The PDK used here is IHP SG13G2 with a modified .lib file: the timing, capacitance and power values were changed, while the .lef, .gds and wire RC files are unchanged. All results below are for the modified .lib, and differ from what the original PDK gives.

[src/rtl/dma_xfer_timing_ctrl.sv]
// DMA transfer-timing controller: request arbitration plus the SI/S0..S4 bus-cycle FSM.
// Drives host hold handshake, per-channel acknowledge, bus strobes and the datapath step pulse.
module dma_xfer_timing_ctrl #(
    parameter int NUM_CH = 4,
    localparam int CH_W = $clog2(NUM_CH)
) (
    input  logic                  CLK,
    input  logic                  RESET,
    input  logic [NUM_CH-1:0]     dreq,
    input  logic [NUM_CH-1:0]     ch_mask,
    input  logic [2*NUM_CH-1:0]   xfer_mode,
    input  logic [2*NUM_CH-1:0]   xfer_dir,
    input  logic                  rot_prio,
    input  logic                  compressed,
    input  logic                  ext_write,
    input  logic                  cs_n,
    input  logic                  hlda,
    input  logic                  eop_n_in,
    input  logic                  cnt_is_zero,
    input  logic                  addr_lo_wrap,
    input  logic                  status_rd,
    output logic                  hrq,
    output logic                  aen,
    output logic                  adstb,
    output logic [NUM_CH-1:0]     dack,
    output logic                  ior_n,
    output logic                  iow_n,
    output logic                  memr_n,
    output logic                  memw_n,
    output logic                  eop_n_out,
    output logic [CH_W-1:0]       active_ch,
    output logic                  upd_pulse,
    output logic [NUM_CH-1:0]     tc_status
);

    localparam logic [2:0] ST_SI = 3'd0;
    localparam logic [2:0] ST_S0 = 3'd1;
    localparam logic [2:0] ST_S1 = 3'd2;
    localparam logic [2:0] ST_S2 = 3'd3;
    localparam logic [2:0] ST_S3 = 3'd4;
    localparam logic [2:0] ST_S4 = 3'd5;

    logic [2:0]        state_q, state_d;
    logic [CH_W-1:0]   active_ch_q, active_ch_d;
    logic [CH_W-1:0]   prio_ptr_q, prio_ptr_d;
    logic              eop_pend_q, eop_pend_d;
    logic [NUM_CH-1:0] tc_q, tc_d;

    logic [NUM_CH-1:0] valid;
    logic [1:0]        cur_mode, cur_dir;
    logic              is_read, is_write, in_xfer, term;
    logic              win_found;
    logic [CH_W-1:0]   win_ch;
    logic [2:0]        block_next;
    int unsigned       idx;

    assign valid    = dreq & ~ch_mask;
    assign cur_mode = xfer_mode[{active_ch_q, 1'b0} +: 2];
    assign cur_dir  = xfer_dir[{active_ch_q, 1'b0} +: 2];
    assign is_read  = (cur_dir == 2'b10);
    assign is_write = (cur_dir == 2'b01);
    assign in_xfer  = (state_q == ST_S1) || (state_q == ST_S2) ||
                      (state_q == ST_S3) || (state_q == ST_S4);
    assign term     = cnt_is_zero | eop_pend_q | ~eop_n_in;
    assign block_next = (compressed && !addr_lo_wrap) ? ST_S2 : ST_S1;

    // Scan starts at the rotating pointer, or at ch0 for fixed priority.
    always_comb begin
        win_found = 1'b0;
        win_ch    = '0;
        idx       = 0;
        for (int unsigned i = 0; i < NUM_CH; i++) begin
            idx = i + (rot_prio ? 32'(prio_ptr_q) : 32'd0);
            if (idx >= NUM_CH) idx = idx - NUM_CH;
            if (!win_found && valid[CH_W'(idx)]) begin
                win_found = 1'b1;
                win_ch    = CH_W'(idx);
            end
        end
    end

    always_comb begin
        state_d     = state_q;
        active_ch_d = active_ch_q;
        prio_ptr_d  = prio_ptr_q;
        eop_pend_d  = eop_pend_q;
        tc_d        = status_rd ? '0 : tc_q;
        case (state_q)
            ST_SI: begin
                if (win_found && cs_n) begin
                    active_ch_d = win_ch;
                    state_d     = ST_S0;
                end
            end
            ST_S0: begin
                if (hlda)                     state_d = ST_S1;
                else if (!dreq[active_ch_q])  state_d = ST_SI;
            end
            ST_S1: state_d = hlda ? ST_S2 : ST_SI;
            ST_S2: state_d = !hlda ? ST_SI : (compressed ? ST_S4 : ST_S3);
            ST_S3: state_d = hlda ? ST_S4 : ST_SI;
            ST_S4: begin
                if (!hlda) begin
                    state_d = ST_SI;
                end else if (term) begin
                    tc_d[active_ch_q] = 1'b1;
                    state_d           = ST_SI;
                end else if (cur_mode == 2'b10) begin
                    state_d = block_next;
                end else if (cur_mode == 2'b00) begin
                    state_d = valid[active_ch_q] ? block_next : ST_SI;
                end else begin
                    state_d = ST_SI;
                end
            end
            default: state_d = ST_SI;
        endcase

        if ((state_q == ST_S1 || state_q == ST_S2 || state_q == ST_S3) && !eop_n_in)
            eop_pend_d = 1'b1;
        if (state_d == ST_SI)
            eop_pend_d = 1'b0;
        if (state_d == ST_SI && state_q != ST_SI && rot_prio)
            prio_ptr_d = (active_ch_q == CH_W'(NUM_CH - 1)) ? '0 : active_ch_q + 1'b1;
    end

    always_ff @(posedge CLK) begin
        if (RESET) begin
            state_q     <= ST_SI;
            active_ch_q <= '0;
            prio_ptr_q  <= '0;
            eop_pend_q  <= 1'b0;
            tc_q        <= '0;
        end else begin
            state_q     <= state_d;
            active_ch_q <= active_ch_d;
            prio_ptr_q  <= prio_ptr_d;
            eop_pend_q  <= eop_pend_d;
            tc_q        <= tc_d;
        end
    end

    logic rd_phase, wr_phase;
    assign rd_phase = (state_q == ST_S2) || (state_q == ST_S3) || (state_q == ST_S4);
    assign wr_phase = (state_q == ST_S3) || (state_q == ST_S4) || ((state_q == ST_S2) && ext_write);

    always_comb begin
        dack = '0;
        if (in_xfer) dack[active_ch_q] = 1'b1;
    end

    assign hrq       = (state_q != ST_SI);
    assign aen       = in_xfer;
    assign adstb     = (state_q == ST_S1);
    assign memr_n    = ~(rd_phase & is_read);
    assign ior_n     = ~(rd_phase & is_write);
    assign iow_n     = ~(wr_phase & is_read);
    assign memw_n    = ~(wr_phase & is_write);
    // A cycle aborted by hold loss or reset must not step the datapath.
    assign upd_pulse = (state_q == ST_S4) & hlda & ~RESET;
    assign eop_n_out = ~((state_q == ST_S4) & cnt_is_zero & hlda & ~RESET);
    assign active_ch = active_ch_q;
    assign tc_status = tc_q;

endmodule
[config.mk]
export PLATFORM = ihp-sg13g2
export DESIGN_NAME = dma_xfer_timing_ctrl
export DESIGN_NICKNAME = d
export VERILOG_FILES = /design/src/rtl/dma_xfer_timing_ctrl.sv
export SDC_FILE = /design/constraint.sdc
export NUM_CORES = 1
export LEC_CHECK = 0
export ABC_AREA = 0
export BUFFER_PORTS_ARGS = -buffer_cell sg13g2_buf_2
export CAP_MARGIN = 20
export CORE_UTILIZATION = 50
export DETAILED_ROUTE_END_ITERATION = 12
export LIB_FILES = /design/modified/sg13g2_stdcell_typ_1p20V_25C.lib
export PLACE_DENSITY = 0.79
export SYNTH_ARGS = -nofsm -noshare
export SYNTH_HDL_FRONTEND = slang
export SYNTH_SLANG_ARGS = --single-unit
[constraint.sdc]
create_clock -name CLK -period 2 [get_ports CLK]
set_input_delay 0.1 -clock CLK [delete_from_list [all_inputs] [get_ports CLK]]
set_output_delay 0.1 -clock CLK [all_outputs]
set_load 0.05 [all_outputs]
[ihp-sg13g2_excerpts/config.mk]
# Excerpt of ihp-sg13g2/config.mk
# The design's config.mk overrides what is set with ?=.
export DONT_USE_CELLS += \
sg13g2_lgcp_1 \
sg13g2_sighold \
sg13g2_slgcp_1 \
sg13g2_dfrbp_2
export IO_PLACER_V ?= Metal2
export IO_PLACER_H ?= Metal3
export CORE_MARGIN ?= 17.5
export PLACE_DENSITY ?= 0.65
export MIN_ROUTING_LAYER    ?= Metal2
export MAX_ROUTING_LAYER    ?= Metal5
[ihp-sg13g2_excerpts/tech.lef]
# Excerpt of ihp-sg13g2/lef/sg13g2_tech.lef
LAYER Metal2
  TYPE ROUTING ;
  DIRECTION VERTICAL ;
  PITCH 0.48 ;
  WIDTH 0.20 ;
END Metal2
LAYER Metal3
  TYPE ROUTING ;
  DIRECTION HORIZONTAL ;
  PITCH 0.42 ;
  WIDTH 0.20 ;
END Metal3
LAYER Metal4
  TYPE ROUTING ;
  DIRECTION VERTICAL ;
  PITCH 0.48 ;
  WIDTH 0.20 ;
END Metal4
LAYER Metal5
  TYPE ROUTING ;
  DIRECTION HORIZONTAL ;
  PITCH 0.42 ;
  WIDTH 0.20 ;
END Metal5
# Excerpt of ihp-sg13g2/lef/sg13g2_stdcell.lef
SITE CoreSite
  CLASS CORE ;
  SIZE 0.48 BY 3.78 ;
END CoreSite
[ihp-sg13g2_excerpts/setRC.tcl]
# Excerpt of ihp-sg13g2/setRC.tcl
# Resistance in kohm and capacitance in pF, per um of wire. Final timing uses extracted values instead.
set_layer_rc -layer Metal2 -resistance 2.53519E-03 -capacitance 1.69121E-04
set_layer_rc -layer Metal3 -resistance 1.54329E-03 -capacitance 1.82832E-04
set_layer_rc -layer Metal4 -resistance 6.31424E-04 -capacitance 1.66454E-04
set_layer_rc -layer Metal5 -resistance 6.84051E-04 -capacitance 8.57431E-05
set_wire_rc -signal -resistance 2.07259E-03 -capacitance 1.73072E-04
set_wire_rc -clock -resistance 2.48603E-03 -capacitance 1.44812E-04
[ihp-sg13g2_excerpts/modified/cells.lib]
/* Modified .lib (not the original IHP SG13G2 values) */
/* Excerpt of the modified library that the flow read. It holds, for a selection of cell families,
   the type with the most instances after synthesis of the first run. Some cells of the worst setup
   path after synthesis of the first run are included. Some of that path's arcs have their delay
   table, with only the index points near the path's slews and loads. Of an arc's conditions, only
   those that set its delay on the path are kept. The other tables are samples, cut to their first
   index points. Everything else is left out. */
/* /design/modified/sg13g2_stdcell_typ_1p20V_25C.lib (modified) */
library (sg13g2_stdcell_typ_1p20V_25C) {
  delay_model : table_lookup;
  capacitive_load_unit (1,pf);
  leakage_power_unit : "1pW";
  time_unit : "1ns";
  voltage_unit : "1V";
  nom_voltage : 1.2;
  power_lut_template (POWER_7x7ds1) {
    variable_1 : input_transition_time;
    variable_2 : total_output_net_capacitance;
  }
  lu_table_template (TIMING_DELAY_7x7ds1) {
    variable_1 : input_net_transition;
    variable_2 : total_output_net_capacitance;
  }
  power_lut_template (passive_POWER_7x1ds1) {
    variable_1 : input_transition_time;
  }
  cell (sg13g2_a21oi_1) {
    area : 9.072;
    cell_leakage_power : 74.41;
    pin (Y) {
      direction : "output";
      function : "!((A1*A2)+B1)";
      timing () {
        related_pin : "A1";
        timing_sense : negative_unate;
        timing_type : combinational;
        cell_rise (TIMING_DELAY_7x7ds1) {
          index_1 ("0.0186, 0.0966");
          index_2 ("0.001, 0.0234");
          values ( \
            "0.0703653, 0.268054", \
            "0.108972, 0.316743" \
          );
        }
      }
    }
    pin (A1) {
      direction : "input";
      capacitance : 0.0036167;
    }
    pin (A2) {
      direction : "input";
      capacitance : 0.00365939;
    }
    pin (B1) {
      direction : "input";
      capacitance : 0.00345395;
    }
  }
  cell (sg13g2_and2_1) {
    area : 9.072;
    cell_leakage_power : 56.4201;
    pin (X) {
      direction : "output";
      function : "(A*B)";
      timing () {
        related_pin : "A";
        timing_sense : positive_unate;
        timing_type : combinational;
        cell_rise (TIMING_DELAY_7x7ds1) {
          index_1 ("0.0186, 0.0966, 0.174");
          index_2 ("0.001, 0.0234, 0.039");
          values ( \
            "0.106076, 0.216131, 0.286056", \
            "0.15758, 0.269192, 0.338995", \
            "0.191378, 0.304312, 0.374477" \
          );
        }
      }
    }
    pin (A) {
      direction : "input";
      capacitance : 0.00249171;
    }
    pin (B) {
      direction : "input";
      capacitance : 0.0024854;
    }
  }
  cell (sg13g2_buf_1) {
    area : 7.2576;
    pin (X) {
      direction : "output";
      function : "A";
      timing () {
        related_pin : "A";
        timing_sense : positive_unate;
        timing_type : combinational;
        cell_rise (TIMING_DELAY_7x7ds1) {
          index_1 ("0.0966, 0.174, 0.3294");
          index_2 ("0.0234, 0.039, 0.0648");
          values ( \
            "0.192504, 0.248809, 0.34145", \
            "0.220305, 0.276502, 0.3693", \
            "0.261488, 0.31758, 0.409958" \
          );
        }
      }
    }
    pin (A) {
      direction : "input";
      capacitance : 0.00233129;
    }
  }
  cell (sg13g2_buf_2) {
    area : 9.072;
    cell_leakage_power : 130.712;
    pin (X) {
      direction : "output";
      function : "A";
    }
    pin (A) {
      direction : "input";
      capacitance : 0.00269784;
    }
  }
  cell (sg13g2_dfrbpq_1) {
    area : 48.9888;
    cell_leakage_power : 342.046;
    pin (Q) {
      direction : "output";
      function : "IQ";
      timing () {
        related_pin : "CLK";
        timing_sense : non_unate;
        timing_type : rising_edge;
        cell_rise (TIMING_DELAY_7x7ds1) {
          index_1 ("0.0186, 0.0966");
          index_2 ("0.039, 0.0648, 0.108");
          values ( \
            "0.291359, 0.370416, 0.501912", \
            "0.333447, 0.412111, 0.543694" \
          );
        }
      }
    }
    pin (CLK) {
      direction : "input";
      capacitance : 0.00376676;
      internal_power () {
        rise_power (passive_POWER_7x1ds1) {
          index_1 ("0.0186, 0.0966");
          values ( \
            "0.0082851, 0.00799537" \
          );
        }
      }
    }
    pin (D) {
      direction : "input";
      capacitance : 0.00193068;
    }
    pin (RESET_B) {
      direction : "input";
      capacitance : 0.00691786;
    }
    ff (IQ,IQN) {
      clear : "RESET_B'";
      clocked_on : "CLK";
      next_state : "D";
    }
  }
  cell (sg13g2_inv_1) {
    area : 5.4432;
    cell_leakage_power : 26.4613;
    pin (Y) {
      direction : "output";
      function : "!(A)";
      timing () {
        related_pin : "A";
        timing_sense : negative_unate;
        timing_type : combinational;
        cell_rise (TIMING_DELAY_7x7ds1) {
          index_1 ("0.0186, 0.0966, 0.174");
          index_2 ("0.001, 0.0234, 0.039");
          values ( \
            "0.0337261, 0.139231, 0.210145", \
            "0.0653268, 0.208902, 0.282641", \
            "0.0811133, 0.264089, 0.346429" \
          );
        }
      }
    }
    pin (A) {
      direction : "input";
      capacitance : 0.00378503;
    }
  }
  cell (sg13g2_mux2_1) {
    area : 18.144;
    cell_leakage_power : 157.657;
    pin (X) {
      direction : "output";
      function : "(!S*A0)+(S*A1)";
    }
    pin (A0) {
      direction : "input";
      capacitance : 0.00272494;
    }
    pin (A1) {
      direction : "input";
      capacitance : 0.00282692;
    }
    pin (S) {
      direction : "input";
      capacitance : 0.0049493;
    }
  }
  cell (sg13g2_mux4_1) {
    area : 38.1024;
    pin (X) {
      direction : "output";
      function : "(A0*(!S0*!S1))+(A1*(S0*!S1))+(A2*(!S0*S1))+(A3*(S0*S1))";
      timing () {
        related_pin : "S0";
        timing_sense : negative_unate;
        timing_type : combinational;
        when : "(A2 * !A3 * S1)";
        cell_fall (TIMING_DELAY_7x7ds1) {
          index_1 ("0.0966, 0.174, 0.3294");
          index_2 ("0.001, 0.0234");
          values ( \
            "0.363363, 0.488608", \
            "0.402512, 0.52762", \
            "0.460114, 0.584927" \
          );
        }
      }
    }
    pin (A0) {
      direction : "input";
      capacitance : 0.00272675;
    }
    pin (A1) {
      direction : "input";
      capacitance : 0.00270455;
    }
    pin (A2) {
      direction : "input";
      capacitance : 0.00272543;
    }
    pin (A3) {
      direction : "input";
      capacitance : 0.00278595;
    }
    pin (S0) {
      direction : "input";
      capacitance : 0.0080838;
    }
    pin (S1) {
      direction : "input";
      capacitance : 0.00491769;
    }
  }
  cell (sg13g2_nand2b_1) {
    area : 9.072;
    cell_leakage_power : 66.8814;
    pin (Y) {
      direction : "output";
      function : "!(!A_N*B)";
      timing () {
        related_pin : "A_N";
        timing_sense : positive_unate;
        timing_type : combinational;
        cell_fall (TIMING_DELAY_7x7ds1) {
          index_1 ("0.3294, 0.6408, 1.263");
          index_2 ("0.039, 0.0648");
          values ( \
            "0.314307, 0.423548", \
            "0.354907, 0.463865", \
            "0.409346, 0.518025" \
          );
        }
      }
    }
    pin (A_N) {
      direction : "input";
      capacitance : 0.00257851;
    }
    pin (B) {
      direction : "input";
      capacitance : 0.00347918;
    }
  }
  cell (sg13g2_nor2_1) {
    area : 7.2576;
    cell_leakage_power : 40.6325;
    pin (Y) {
      direction : "output";
      function : "!(A+B)";
      timing () {
        related_pin : "A";
        timing_sense : negative_unate;
        timing_type : combinational;
        cell_rise (TIMING_DELAY_7x7ds1) {
          index_1 ("0.0186, 0.0966, 0.174");
          index_2 ("0.001, 0.0234");
          values ( \
            "0.060405, 0.249", \
            "0.0944793, 0.293818", \
            "0.112994, 0.332922" \
          );
        }
      }
      internal_power () {
        related_pin : "B";
        rise_power (POWER_7x7ds1) {
          index_1 ("0.0186, 0.0966");
          index_2 ("0.001, 0.0234");
          values ( \
            "0.00163174, 0.00193694", \
            "0.00157081, 0.00175191" \
          );
        }
      }
    }
    pin (A) {
      direction : "input";
      capacitance : 0.00279743;
    }
    pin (B) {
      direction : "input";
      capacitance : 0.00268554;
    }
  }
  cell (sg13g2_o21ai_1) {
    area : 9.072;
    cell_leakage_power : 63.32;
    pin (Y) {
      direction : "output";
      function : "!((A1+A2)*B1)";
      timing () {
        related_pin : "A1";
        timing_sense : negative_unate;
        timing_type : combinational;
        cell_rise (TIMING_DELAY_7x7ds1) {
          index_1 ("0.0186, 0.0966, 0.174");
          index_2 ("0.001, 0.0234");
          values ( \
            "0.10561, 0.353331", \
            "0.15065, 0.404531", \
            "0.179937, 0.448349" \
          );
        }
      }
      internal_power () {
        related_pin : "B1";
        rise_power (POWER_7x7ds1) {
          index_1 ("0.0186, 0.0966, 0.174");
          index_2 ("0.001, 0.0234, 0.039");
          values ( \
            "0.000897593, 0.00116979, 0.00116575", \
            "0.000816306, 0.00104469, 0.00106534", \
            "0.000894894, 0.000968022, 0.00104029" \
          );
        }
      }
    }
    pin (A1) {
      direction : "input";
      capacitance : 0.00337155;
    }
    pin (A2) {
      direction : "input";
      capacitance : 0.0033406;
    }
    pin (B1) {
      direction : "input";
      capacitance : 0.00320963;
    }
  }
  cell (sg13g2_or2_1) {
    area : 9.072;
    cell_leakage_power : 74.6817;
    pin (X) {
      direction : "output";
      function : "(A+B)";
      timing () {
        related_pin : "A";
        timing_sense : positive_unate;
        timing_type : combinational;
        cell_rise (TIMING_DELAY_7x7ds1) {
          index_1 ("0.0186, 0.0966");
          index_2 ("0.001, 0.0234");
          values ( \
            "0.0834227, 0.181065", \
            "0.138425, 0.236841" \
          );
        }
      }
    }
    pin (A) {
      direction : "input";
      capacitance : 0.00283906;
    }
    pin (B) {
      direction : "input";
      capacitance : 0.00264169;
    }
  }
  cell (sg13g2_tiehi) {
    area : 7.2576;
    cell_leakage_power : 31.9364;
    pin (L_HI) {
      direction : "output";
      function : "1";
    }
  }
  cell (sg13g2_xnor2_1) {
    area : 14.5152;
    cell_leakage_power : 91.5405;
    pin (Y) {
      direction : "output";
      function : "!(A^B)";
      timing () {
        related_pin : "A";
        timing_sense : non_unate;
        timing_type : combinational;
        cell_rise (TIMING_DELAY_7x7ds1) {
          index_1 ("0.0186, 0.0966, 0.174");
          index_2 ("0.001, 0.0234");
          values ( \
            "0.0516763, 0.177094", \
            "0.0778409, 0.207654", \
            "0.0940948, 0.234049" \
          );
        }
      }
    }
    pin (A) {
      direction : "input";
      capacitance : 0.00584666;
    }
    pin (B) {
      direction : "input";
      capacitance : 0.00529184;
    }
  }
}
Results with the modified .lib:
# Word level (Yosys, flattened, before mapping)
# Index checks and enable logic that the tools add are counted.
totals:
  out_inout_bits: 19
  rom_bits: 0
  mem_bits_rw: 0
  register_bits: 12
  n_memories: 0
  in_bits: 35
  wordCells: 130
  latch_bits: 0
op_classes:
  mul: 0
  muxes: 47
  bitwise: 21
  div: 0
  n_lt_le_gt_ge: 10
  n_addsub: 8
  n_shift: 2
  eq_ne: 9
  n_reduce_logical: 28
ops:
  columns: ["op", "count"]
  rows:
  - ["$ge A32 B3 Y1 const B", 1]
  - ["$mux W2", 16]
  - ["$mux W4", 5]
  - ["$pmux W3 S6", 1]
  - ["$shiftx A8 B4 Y2", 2]
  - ["$lt A2 B3 Y1 const B", 5]
  - ["$mux W3", 5]
  - ["$mux W1", 13]
  - ["$bmux W1 S2", 6]
  - ["$logic_and A1 B1 Y1", 10]
  - ["$and A1 B1 Y1", 9]
  - ["$ge A3 B3 Y1 const B", 3]
  - ["$sub A2 B1 Y2 const B", 4]
  - ["$logic_or A1 B1 Y1", 7]
  - ["$not A1 Y1", 7]
  - ["$add A2 B2 Y3 const A", 2]
  - ["$eq A2 B2 Y1 const B", 3]
  - ["$eq A3 B2 Y1 const B", 2]
  - ["$eq A3 B3 Y1 const B", 2]
  - ["$logic_not A3 Y1", 2]
  - ["$logic_not A1 Y1", 5]
  - ["$and A4 B4 Y4", 1]
  - ["$not A4 Y4", 1]
  - ["$or A4 B4 Y4", 1]
  - ["other kinds (11)", 12]

# Longest topological paths before layout
# Gate-level depths: netlist of the first run.
logic_depth:
  ltp_word: 21
  depth_mapped: 7
  mapped_depth_nobuf: 6

# Least setup slack after synthesis of the first run
# Ideal clock, no wire load.
synth_timing:
  kind: "flip-flop to output port"
  from: "register active_ch_q[1] (netlist: active_ch[1])"
  to: "output iow_n"
  n_path_buf: 1
  setup_slack_ns: -0.083
  arrival_time_ns: 1.983
  required_ns: 1.900
  path_stages_with_launch: 6
  path_cell_list: "dfrbpq_1 buf_1 mux4_1 inv_1 nand3_1 nand2b_1"
synth_via:
  elab_chain_cells: 4
synth_rtl:
  columns: ["item", "line", "rtl"]
  rows:
  - ["start: declaration", "44", "logic [CH_W-1:0] active_ch_q, active_ch_d;"]
  - ["start signal: assignment", "136", "active_ch_q <= active_ch_d;"]
  - ["$shiftx A8 B4 Y2", "59", "assign cur_dir = xfer_dir[{active_ch_q, 1'b0} +: 2];"]
  - ["$eq A2 B2 Y1", "60", "assign is_read = (cur_dir == 2'b10);"]
  - ["$and A1 B1 Y1", "157", "assign iow_n = ~(wr_phase & is_read);"]
  - ["$not A1 Y1", "157", null]
  - ["end: declaration", "27", "output logic iow_n,"]
# Every way passes these cells.

# Worst setup path in the final report of the first run
layout_timing:
  from: "register active_ch_q[0] (netlist: active_ch[0])"
  to: "register prio_ptr_q[1]"
layout_via:
  elab_chain_cells: 11
  word_cells_on_any_way: 21
  cone_classes: "add/sub (1); eq/ne (2); shift (1); mux (13); reduce/logical (4)"
layout_rtl:
  columns: ["item", "line", "rtl"]
  rows:
  - ["parallel branches: the longest is 11 deep, another holds $shiftx A8 B4 Y2", null, null]
  - ["end signal: assignment", "137", "prio_ptr_q <= prio_ptr_d;"]
  - ["end: declaration", "45", "logic [CH_W-1:0] prio_ptr_q, prio_ptr_d;"]
# Parallel ways; which one is timed is not known. The select of a mux whose other input is x is not followed.
# A chain may end at the register's enable or synchronous reset.

# The excerpt's cells in the synthesized netlist of the first run
synth_cells_by_type:
  columns: ["cell", "count", "area_um2"]
  rows:
  - ["nor2_1", 29, 210.5]
  - ["o21ai_1", 15, 136.1]
  - ["nand2b_1", 13, 117.9]
  - ["dfrbpq_1", 12, 587.9]
  - ["a21oi_1", 11, 99.8]
  - ["inv_1", 11, 59.9]
  - ["mux2_1", 4, 72.6]
  - ["mux4_1", 3, 114.3]
  - ["buf_2", 3, 27.2]
  - ["and2_1", 2, 18.1]
  - ["or2_1", 2, 18.1]
  - ["buf_1", 2, 14.5]
  - ["xnor2_1", 1, 14.5]
  - ["tiehi", 1, 7.3]
  - ["types not in the excerpt (14)", 50, 524.3]
  - ["all cells", 159, 2023.0]

# Slew, load and delay along the worst setup path after synthesis of the first run
# Ideal clock, no wire load.
synth_launch:
  kind: "flip-flop to output port"
  launch_clk_at_ns: 0.0000
synth_arcs:
  columns: ["cell", "arc", "edges", "input_slew_ns", "load_pF", "cell_delay_ns"]
  rows:
  - ["dfrbpq_1", "CLK -> Q", "rise -> rise", 0.0000, 0.0620, 0.3519]
  - ["buf_1", "A -> X", "rise -> rise", 0.2836, 0.0438, 0.3226]
  - ["mux4_1", "S0 -> X", "rise -> fall", 0.2412, 0.0070, 0.4609]
  - ["inv_1", "A -> Y", "fall -> rise", 0.0838, 0.0036, 0.0759]
  - ["nand3_1", "C -> Y", "rise -> fall", 0.0591, 0.0525, 0.3942]
  - ["nand2b_1", "A_N -> Y", "fall -> fall", 0.4546, 0.0500, 0.3772]
synth_capture:
  arrival_time_ns: 1.9826
  required_ns: 1.9000
  setup_slack_ns: -0.0826

Results with the modified .lib:
==> results.sh, run 1 <==
export IMPL_status="finished, final reports clean"
export IMPL_numCtsBuffers=3
export IMPL_die_w_um=98.6
export IMPL_critPathMaxFanout=7
export IMPL_routedWlPerCell_um=24.4
export IMPL_drv_fanout=0
export IMPL_port_buffers=53
export IMPL_core_area_um2=3800
export IMPL_power_density_nw_per_um2=179
export IMPL_crit_required_ps=2130
export IMPL_pre_cts_ws_ps=219
export IMPL_worstHoldPathCells=3
export IMPL_fin_ws_ps=173
export IMPL_route_metal4_wl_um=220
export IMPL_clock_skew_ps=13.4
export IMPL_final_common_cell="buf_2"
export IMPL_antenna_left=0
export IMPL_viasPerCell=5.97
export IMPL_vias=1349
export IMPL_start_kind="flip-flop"
export IMPL_synth_top_cell_by_area="dfrbpq_1"
export IMPL_synth_top_cell_area_share_pct=29.1
export IMPL_finalNetCount=263
export IMPL_drt_wl_total_mm=5.51
export IMPL_crit_type="flip-flop to flip-flop"
export IMPL_path_clk_slew_ps=110
export IMPL_finalMaxSlewViolations=0
export IMPL_gp_congestion=0.575
export IMPL_drc_errors=0
export IMPL_fin_util_pct=68.5
export IMPL_first_pass_iters=6
export IMPL_syn_avg_cell_area_um2=12.7
export IMPL_synth_area_top_cells="dfrbpq_1 (29%), nor2_1 (10%), o21ai_1 (6.7%)"
export IMPL_fp_dieH_um=98.6
export IMPL_cp_arrival_ps=1950
export IMPL_gr_total_overflow=0
export IMPL_drive_gt1_share_pct=27.9
export IMPL_wl_metal3_mm=2.69
export IMPL_ctsHtreeMaxLevel=1
export IMPL_rows=16
export IMPL_tightest_slew_ps=373
export IMPL_grt_antenna_before_repair=0
export IMPL_start_util_pct=53.2
export IMPL_grt_max_degree=9
export IMPL_fin_crit_ps=1830
export IMPL_layout_area_overhead_vs_synth_pct=28.8
export IMPL_tapCellCount=0
export IMPL_dp_hpwl_mm=4.78
export IMPL_rr_worst_depth=6
export IMPL_final_cell_mix="buf_2 (56), nor2_1 (29), o21ai_1 (15)"
export IMPL_io_pins=54
export IMPL_wl_metal2_mm=2.60
export IMPL_ys_warn_count=1
export IMPL_hold_buffers=0
export IMPL_rsz0062_at_grt="false"
export IMPL_cts_tree="done"
export IMPL_synth_cells=159
export IMPL_fin_tns_setup_ps=0
export IMPL_grt_usage_pct=8.31
export IMPL_max_freq_mhz=547
export IMPL_leakage_nw=49.2
export IMPL_drtIter0Drc=83
export IMPL_root_buffer="buf_2"
export IMPL_cts_setup_buffers=0
export IMPL_critPathCaptureType="flip-flop"
export IMPL_cts_resized=0
export IMPL_ys_seq_elements=12
export IMPL_grt_pass1_vias=1350
export IMPL_highest_layer="Metal4"
export IMPL_hold_viol=0
export IMPL_numClockSinks=12
export IMPL_num_antenna_cells=0
export IMPL_dieArea_um2=9720
export IMPL_reg2reg_slack_ps=170
export IMPL_grt_first_pass_wirelength_mm=8.83
export IMPL_relSlewSlack_pct=85.1
export IMPL_ys_seq_area_share_pct=29.1
export IMPL_hp_class="primary input to flip-flop"
export IMPL_vdd_ir_drop_max_mv=2.97
export IMPL_synthDistinctLibCells=28
export IMPL_worstSkewPairLatency_ps=240
export IMPL_finalCritPeriodShare_pct=91.3
export IMPL_clockBufferDepth=2
export IMPL_netlist_area_um2=2020
export IMPL_setup_viol=0
export IMPL_total_power_w=0.000466
export IMPL_drv_cap=0
[synthesized netlist by cell type]
cell type,number
nor2b_2,3
or4_1,1
nor3_1,10
o21ai_1,15
buf_1,2
and2_1,2
nor2_1,29
or2_1,2
buf_2,3
nor2b_1,4
xnor2_1,1
mux4_1,3
a22oi_1,2
a21o_1,3
dfrbpq_1,12
tiehi,1
mux2_1,4
and3_1,1
nor3_2,2
a221oi_1,5
nand3_1,5
nand4_1,2
mux2_2,1
inv_1,11
nand2_1,10
a21oi_1,11
nand2b_1,13
inv_2,1
[worst paths after layout]
kind,startpoint,to
min reg2reg,tc_status[1],tc_status[1]
max reg2reg,active_ch[0],prio_ptr_q[1]
min,hlda,state_q[2]
max,active_ch[0],prio_ptr_q[1]
[per-layer routing]
metal	track usage [%]	vias to the layer above
Metal1	-	683
Metal2	20.9	615
Metal3	13.2	51
Metal4	0	0
Metal5	0	-
[power by group]
| part | total, W | internal (W) | switching (W) |
|---|---|---|---|
| Clock | 0.0000876 | 0.0000297 | 0.0000579 |
| Combinational | 0.000123 | 0.0000442 | 0.0000789 |
| Sequential | 0.000255 | 0.000245 | 0.00000982 |
| Total | 0.000466 | 0.000319 | 0.000147 |
[sequential cells by signal, indices dropped and copies added (netlist names)]
signal      flops
active_ch       2
tc_status       4
state_q         3
eop_pend_q      1
prio_ptr_q      2
[layout make-up]
cell class / count / area, um2
Multi-Input combinational cell: 129 / 1320
Timing Repair Buffer: 58 / 517
Tie cell: 12 / 87.1
Fill cell: 213 / 1200
Clock buffer: 3 / 27.2
Inverter: 12 / 67.1
Sequential cell: 12 / 588
[critical path, stage by stage (launching register included)]
cell	delay [ps]
dfrbpq_1	300
inv_1	220
nor2_1	130
a221oi_1	310
nor3_2	200
nor3_2	240
mux2_1	320
[metrics by stage]
| step | instance area (um2) | cells | hold WS, ps |
|---|---|---|---|
| after floorplan | 2100 | 170 | 210 |
| after global placement | 2590 | 224 | 334 |
| after detailed placement | 2590 | 224 | 346 |
| after CTS | 2610 | 227 | 105 |
| after global routing | 2610 | 226 | 97.6 |
| final | 2610 | 226 | 108 |
[cell families (layout without fill, tap and decap cells)]
family | Yosys count | count (layout) | synth area share [%]
mux | 8 | 8 | 10.2
simple gates | 84 | 84 | 36.1
other cells | 1 | 12 | 0.359
compound gates | 36 | 36 | 18.2
flops | 12 | 12 | 29.1
xor+xnor | 1 | 1 | 0.718
buf+inv | 17 | 73 | 5.38
Note: power is estimated with default switching activity, not from simulation.
==> run 2: changes to the inputs <==
--- a/config.mk
+++ b/config.mk
@@ -12,6 +12,7 @@
 export DETAILED_ROUTE_END_ITERATION = 12
 export LIB_FILES = /design/modified/sg13g2_stdcell_typ_1p20V_25C.lib
 export PLACE_DENSITY = 0.79
+export REMOVE_ABC_BUFFERS = 1
 export SYNTH_ARGS = -nofsm -noshare
 export SYNTH_HDL_FRONTEND = slang
 export SYNTH_SLANG_ARGS = --single-unit
==> constraint.sdc (replaced) <==
create_clock -name CLK -period 2 [get_ports CLK]
set_input_delay 0.1 -clock CLK [delete_from_list [all_inputs] [get_ports CLK]]
set_output_delay 0.1 -clock CLK [all_outputs]
set_load 0.005 [all_outputs]
Results with the modified .lib:
==> run 2 against run 1 <==
  * Worst hold slack got worse by 27 ps
  * Non-clock buffer count grew 1
  * Register-to-register slack improved by 60 ps
  * Sequential share of layout area shrank 0.063 points
  * Largest cell class unchanged
  * Clock power is 1% higher
==> results.sh, run 2 (synthesis results as in run 1) <==
export IMPL_status="finished, final reports clean"
export IMPL_max_freq_mhz=555
export IMPL_numClockSinks=12
export IMPL_grt_usage_pct=7.75
export IMPL_start_util_pct=53.2
export IMPL_drive_gt1_share_pct=27.8
export IMPL_tightest_slew_ps=326
export IMPL_fp_dieH_um=98.6
export IMPL_finalMaxSlewViolations=0
export IMPL_antenna_left=0
export IMPL_rows=16
export IMPL_grt_first_pass_wirelength_mm=8.18
export IMPL_fin_tns_setup_ps=0
export IMPL_gp_congestion=0.525
export IMPL_start_kind="flip-flop"
export IMPL_worstSkewPairLatency_ps=240
export IMPL_core_area_um2=3800
export IMPL_port_buffers=53
export IMPL_finalCritPeriodShare_pct=90.2
export IMPL_layout_area_overhead_vs_synth_pct=29.1
export IMPL_cts_setup_buffers=0
export IMPL_first_pass_iters=4
export IMPL_gr_total_overflow=0
export IMPL_hold_viol=0
export IMPL_hold_slack_ps=81.2
export IMPL_cts_tree="done"
export IMPL_drc_errors=0
export IMPL_clock_skew_ps=9.56
export IMPL_relSlewSlack_pct=87.0
export IMPL_finalNetCount=264
export IMPL_reg2reg_slack_ps=230
export IMPL_reg2reg_from="state_q[0]"
export IMPL_routedWlPerCell_um=23.9
export IMPL_final_cell_mix="buf_2 (56), nor2_1 (29), o21ai_1 (15)"
export IMPL_grt_max_degree=9
export IMPL_io_pins=54
export IMPL_numCtsBuffers=3
export IMPL_path_clk_slew_ps=110
export IMPL_dieArea_um2=9720
export IMPL_cts_resized=0
export IMPL_viasPerCell=5.93
export IMPL_drtIter0Drc=91
export IMPL_r2r_end="prio_ptr_q[0]"
export IMPL_dpl_cell_count=224
export IMPL_critPathMaxFanout=7
export IMPL_dp_hpwl_mm=4.63
export IMPL_leakage_nw=48.8
export IMPL_setup_viol=0
export IMPL_drv_cap=0
export IMPL_clockBufferDepth=2
export IMPL_power_density_nw_per_um2=173
export IMPL_num_antenna_cells=0
export IMPL_hp_class="primary input to flip-flop"
export IMPL_root_buffer="buf_2"
export IMPL_critPathCaptureType="output pin"
export IMPL_worstHoldPathCells=2
export IMPL_ctsHtreeMaxLevel=1
export IMPL_grt_antenna_before_repair=0
export IMPL_cp_arrival_ps=1700
export IMPL_hold_buffers=0
export IMPL_startpoint="active_ch[1]"
export IMPL_fin_cells=227
export IMPL_grt_pass1_vias=1288
export IMPL_vias=1346
export IMPL_crit_required_ps=1900
export IMPL_final_common_cell="buf_2"
export IMPL_rr_worst_depth=6
export IMPL_vdd_ir_drop_max_mv=0.993
export IMPL_drt_wl_total_mm=5.43
export IMPL_rsz0062_at_grt="false"
export IMPL_crit_end="iow_n"
export IMPL_fin_crit_ps=1800
export IMPL_fin_ws_ps=197
export IMPL_pre_cts_ws_ps=286
export IMPL_tapCellCount=0
export IMPL_crit_type="flip-flop to output pin"
export IMPL_drv_fanout=0
export IMPL_largest_reg_flops=4
export IMPL_die_w_um=98.6
run 2: cell types whose count changed in the layout (fill, tap and decap cells not counted), sizes merged:
cell  change
buf       +1
run 2: area by class of cell:
type                       instances  area, um2
multi-input combinational        129       1320
fill                             212       1190
sequential                        12        588
timing repair buffer              59        524
tie                               12       87.1
inverter                          12       67.1
clock buffer                       3       27.2
run 2: through the flow:
stage / power [W] / utilization, % / cell area, um2
floorplan: 0.000316 / - / 2060
global placement: 0.000365 / 68.0 / 2590
detailed placement: 0.000369 / 68.0 / 2590
CTS: 0.000454 / 68.7 / 2610
global route: 0.000477 / 68.7 / 2610
finish: 0.000453 / 68.7 / 2610
run 2: where the power goes:
part           internal [W]  switching (W)
Combinational     0.0000441      0.0000666
Sequential         0.000245     0.00000794
Clock             0.0000297      0.0000588
Total              0.000319       0.000133
run 2: layer usage:
| layer | routed length (um) | vias to the layer above | share of wire [%] | GRT usage (%) |
|---|---|---|---|---|
| Metal1 | - | 685 | - | - |
| Metal2 | 2750 | 613 | 51 | 19.9 |
| Metal4 | 184 | 0 | 3.4 | 0.155 |
| Metal5 | 0 | - | 0 | 0 |
| Metal3 | 2500 | 48 | 46 | 11.9 |
run 2: worst max-delay path: stages (launching register included):
cell and delay [ps]:
dfrbpq_1 280, buf_1 290, mux4_1 480, inv_1 90
nand3_1 120, nand2b_1 110, buf_2 110
run 2: how the worst min path moves through the flow:
stage | end | start
3_3_place_gp | tc_status[2] | tc_status[2]
4_1_cts | eop_pend_q | RESET
6_report | state_q[1] | RESET
5_1_grt | eop_pend_q | RESET
2_1_floorplan | active_ch[1] | RESET
3_5_place_dp | tc_status[2] | tc_status[2]
==> run 3: changes to the inputs <==
--- a/config.mk
+++ b/config.mk
@@ -11,7 +11,7 @@
 export CORE_UTILIZATION = 50
 export DETAILED_ROUTE_END_ITERATION = 12
 export LIB_FILES = /design/modified/sg13g2_stdcell_typ_1p20V_25C.lib
-export PLACE_DENSITY = 0.79
+export PLACE_DENSITY = 0.89
 export REMOVE_ABC_BUFFERS = 1
 export SYNTH_ARGS = -nofsm -noshare
 export SYNTH_HDL_FRONTEND = slang
Results with the modified .lib:
==> run 3 against run 2 <==
  * Sequential share of layout area fell by 0.25 points
  * Combinational power barely moved
  * Total power fell by 0.25%
  * Cell count rose by 1.3%
  * Flip-flop and latch count did not move
  * Non-clock buffer count rose by 3
  * Via count fell by 3.5%
  * Die area did not move
  * Worst hold slack got worse by 13 ps
  * Highest routed layer unchanged
==> results.sh, run 3 (synthesis results as in run 1) <==
export IMPL_slowest_stage="mux4_1"
export IMPL_port_buffers=53
export IMPL_ctsHtreeMaxLevel=1
export IMPL_fin_tns_setup_ps=0
export IMPL_critPathMaxFanout=7
export IMPL_dp_hpwl_mm=4.44
export IMPL_finalNetCount=267
export IMPL_die_w_um=98.6
export IMPL_numClockSinks=12
export IMPL_gr_total_overflow=0
export IMPL_crit_type="flip-flop to output pin"
export IMPL_core_area_um2=3800
export IMPL_largest_reg_flops=4
export IMPL_drive_gt1_share_pct=27.8
export IMPL_grt_first_pass_wirelength_mm=8.36
export IMPL_drc_errors=0
export IMPL_start_util_pct=53.2
export IMPL_fp_dieH_um=98.6
export IMPL_cp_cell_sequence="buf_4 > buf_1 > mux4_1 > inv_1 > nand3_1 > nand2b_1 > buf_2"
export IMPL_hp_class="primary input to flip-flop"
export IMPL_routedWlPerCell_um=22.7
export IMPL_tightest_slew_ps=318
export IMPL_num_antenna_cells=0
export IMPL_dieArea_um2=9720
export IMPL_finalMaxSlewViolations=0
export IMPL_start_kind="flip-flop"
export IMPL_first_pass_iters=4
export IMPL_numCtsBuffers=3
export IMPL_tapCellCount=0
export IMPL_leakage_nw=48.2
export IMPL_worstSkewPairLatency_ps=240
export IMPL_crit_required_ps=1900
export IMPL_layout_area_overhead_vs_synth_pct=30.6
export IMPL_fin_util_pct=69.5
export IMPL_setup_viol=0
export IMPL_clock_skew_ps=10.1
export IMPL_rsz0062_at_grt="false"
export IMPL_vdd_ir_drop_max_mv=1.83
export IMPL_hold_viol=0
export IMPL_viasPerCell=5.65
export IMPL_drt_wl_total_mm=5.23
export IMPL_max_freq_mhz=547
export IMPL_rows=16
export IMPL_drv_cap=0
export IMPL_critPathMaxStageDelay_ps=430
export IMPL_io_pins=54
export IMPL_final_cell_mix="buf_2 (56), nor2_1 (29), o21ai_1 (15)"
export IMPL_finalInstanceArea_um2=2640
export IMPL_final_common_cell="buf_2"
export IMPL_path_clk_slew_ps=110
export IMPL_grt_pass1_vias=1341
export IMPL_root_buffer="buf_2"
export IMPL_gp_congestion=0.592
export IMPL_antenna_left=0
export IMPL_grt_max_degree=9
export IMPL_cp_arrival_ps=1730
export IMPL_power_density_nw_per_um2=171
export IMPL_grt_usage_pct=7.82
export IMPL_finalCritPeriodShare_pct=91.4
export IMPL_drv_fanout=0
export IMPL_fin_crit_ps=1830
export IMPL_critPathCaptureType="output pin"
export IMPL_relSlewSlack_pct=87.3
export IMPL_cts_tree="done"
export IMPL_drtIter0Drc=91
export IMPL_clockBufferDepth=2
export IMPL_status="finished, final reports clean"
export IMPL_grt_antenna_before_repair=0
export IMPL_hold_buffers=0
export IMPL_placed_area_um2=2600
export IMPL_vias=1299
export IMPL_fill_cells=213
## run 3: path summary, 6_finish.rpt
| check | start | end | slack [ps] | depth (start not counted) |
|---|---|---|---|---|
| min | RESET | state_q[1] | 70 | 2 |
| min reg2reg | tc_status[3] | tc_status[3] | 360 | 2 |
| max reg2reg | state_q[0] | prio_ptr_q[1] | 220 | 6 |
| max | active_ch[1] | iow_n | 170 | 7 |
## run 3: repair_timing
| item | CTS | global route |
|---|---|---|
| setup buffers | 0 | 1 |
| endpoints found under the setup margin | 0 | 1 |
| resized for setup | 0 | 1 |
## run 3: final cells by class
type / count / area [um2] / area share, %
clock buffer: 3 / 27.2 / 1.03
inverter: 12 / 67.1 / 2.54
multi-input combinational: 129 / 1320 / 49.9
sequential: 12 / 588 / 22.3
tie: 12 / 87.1 / 3.30
timing repair buffer: 62 / 553 / 20.9
## run 3: critical path: cells and delay by family, from the launching register on
| family | cells | cell delay, ps |
|---|---|---|
| multiplexers | 1 | 430 |
| AND/OR/NAND/NOR | 2 | 230 |
| buffers and inverters | 4 | 560 |
| flip-flops | 1 | 290 |
## run 3: power by group
group | switching [W] | total (W) | internal (W)
clock network | 0.0000573 | 0.0000870 | 0.0000297
registers | 0.00000875 | 0.000254 | 0.000245
logic | 0.0000645 | 0.000110 | 0.0000458
## run 3: stage by stage
stage                     worst slack (ps)  cells  hold slack (ps)  total power (W)
after floorplan                        372    165              172         0.000316
after global placement                 331    226              329         0.000365
after detailed placement               263    226              330         0.000368
after CTS                              125    229             64.5         0.000451
after global routing                  21.6    230             66.3         0.000475
final                                  172    230             67.9         0.000452
## run 3: routing by layer
| metal | up-vias | global-route usage [%] | routed length (um) |
|---|---|---|---|
| Metal5 | - | 0 | 0 |
| Metal3 | 37 | 12.9 | 2700 |
| Metal1 | 695 | - | - |
| Metal2 | 567 | 18.7 | 2360 |
| Metal4 | 0 | 0.412 | 173 |
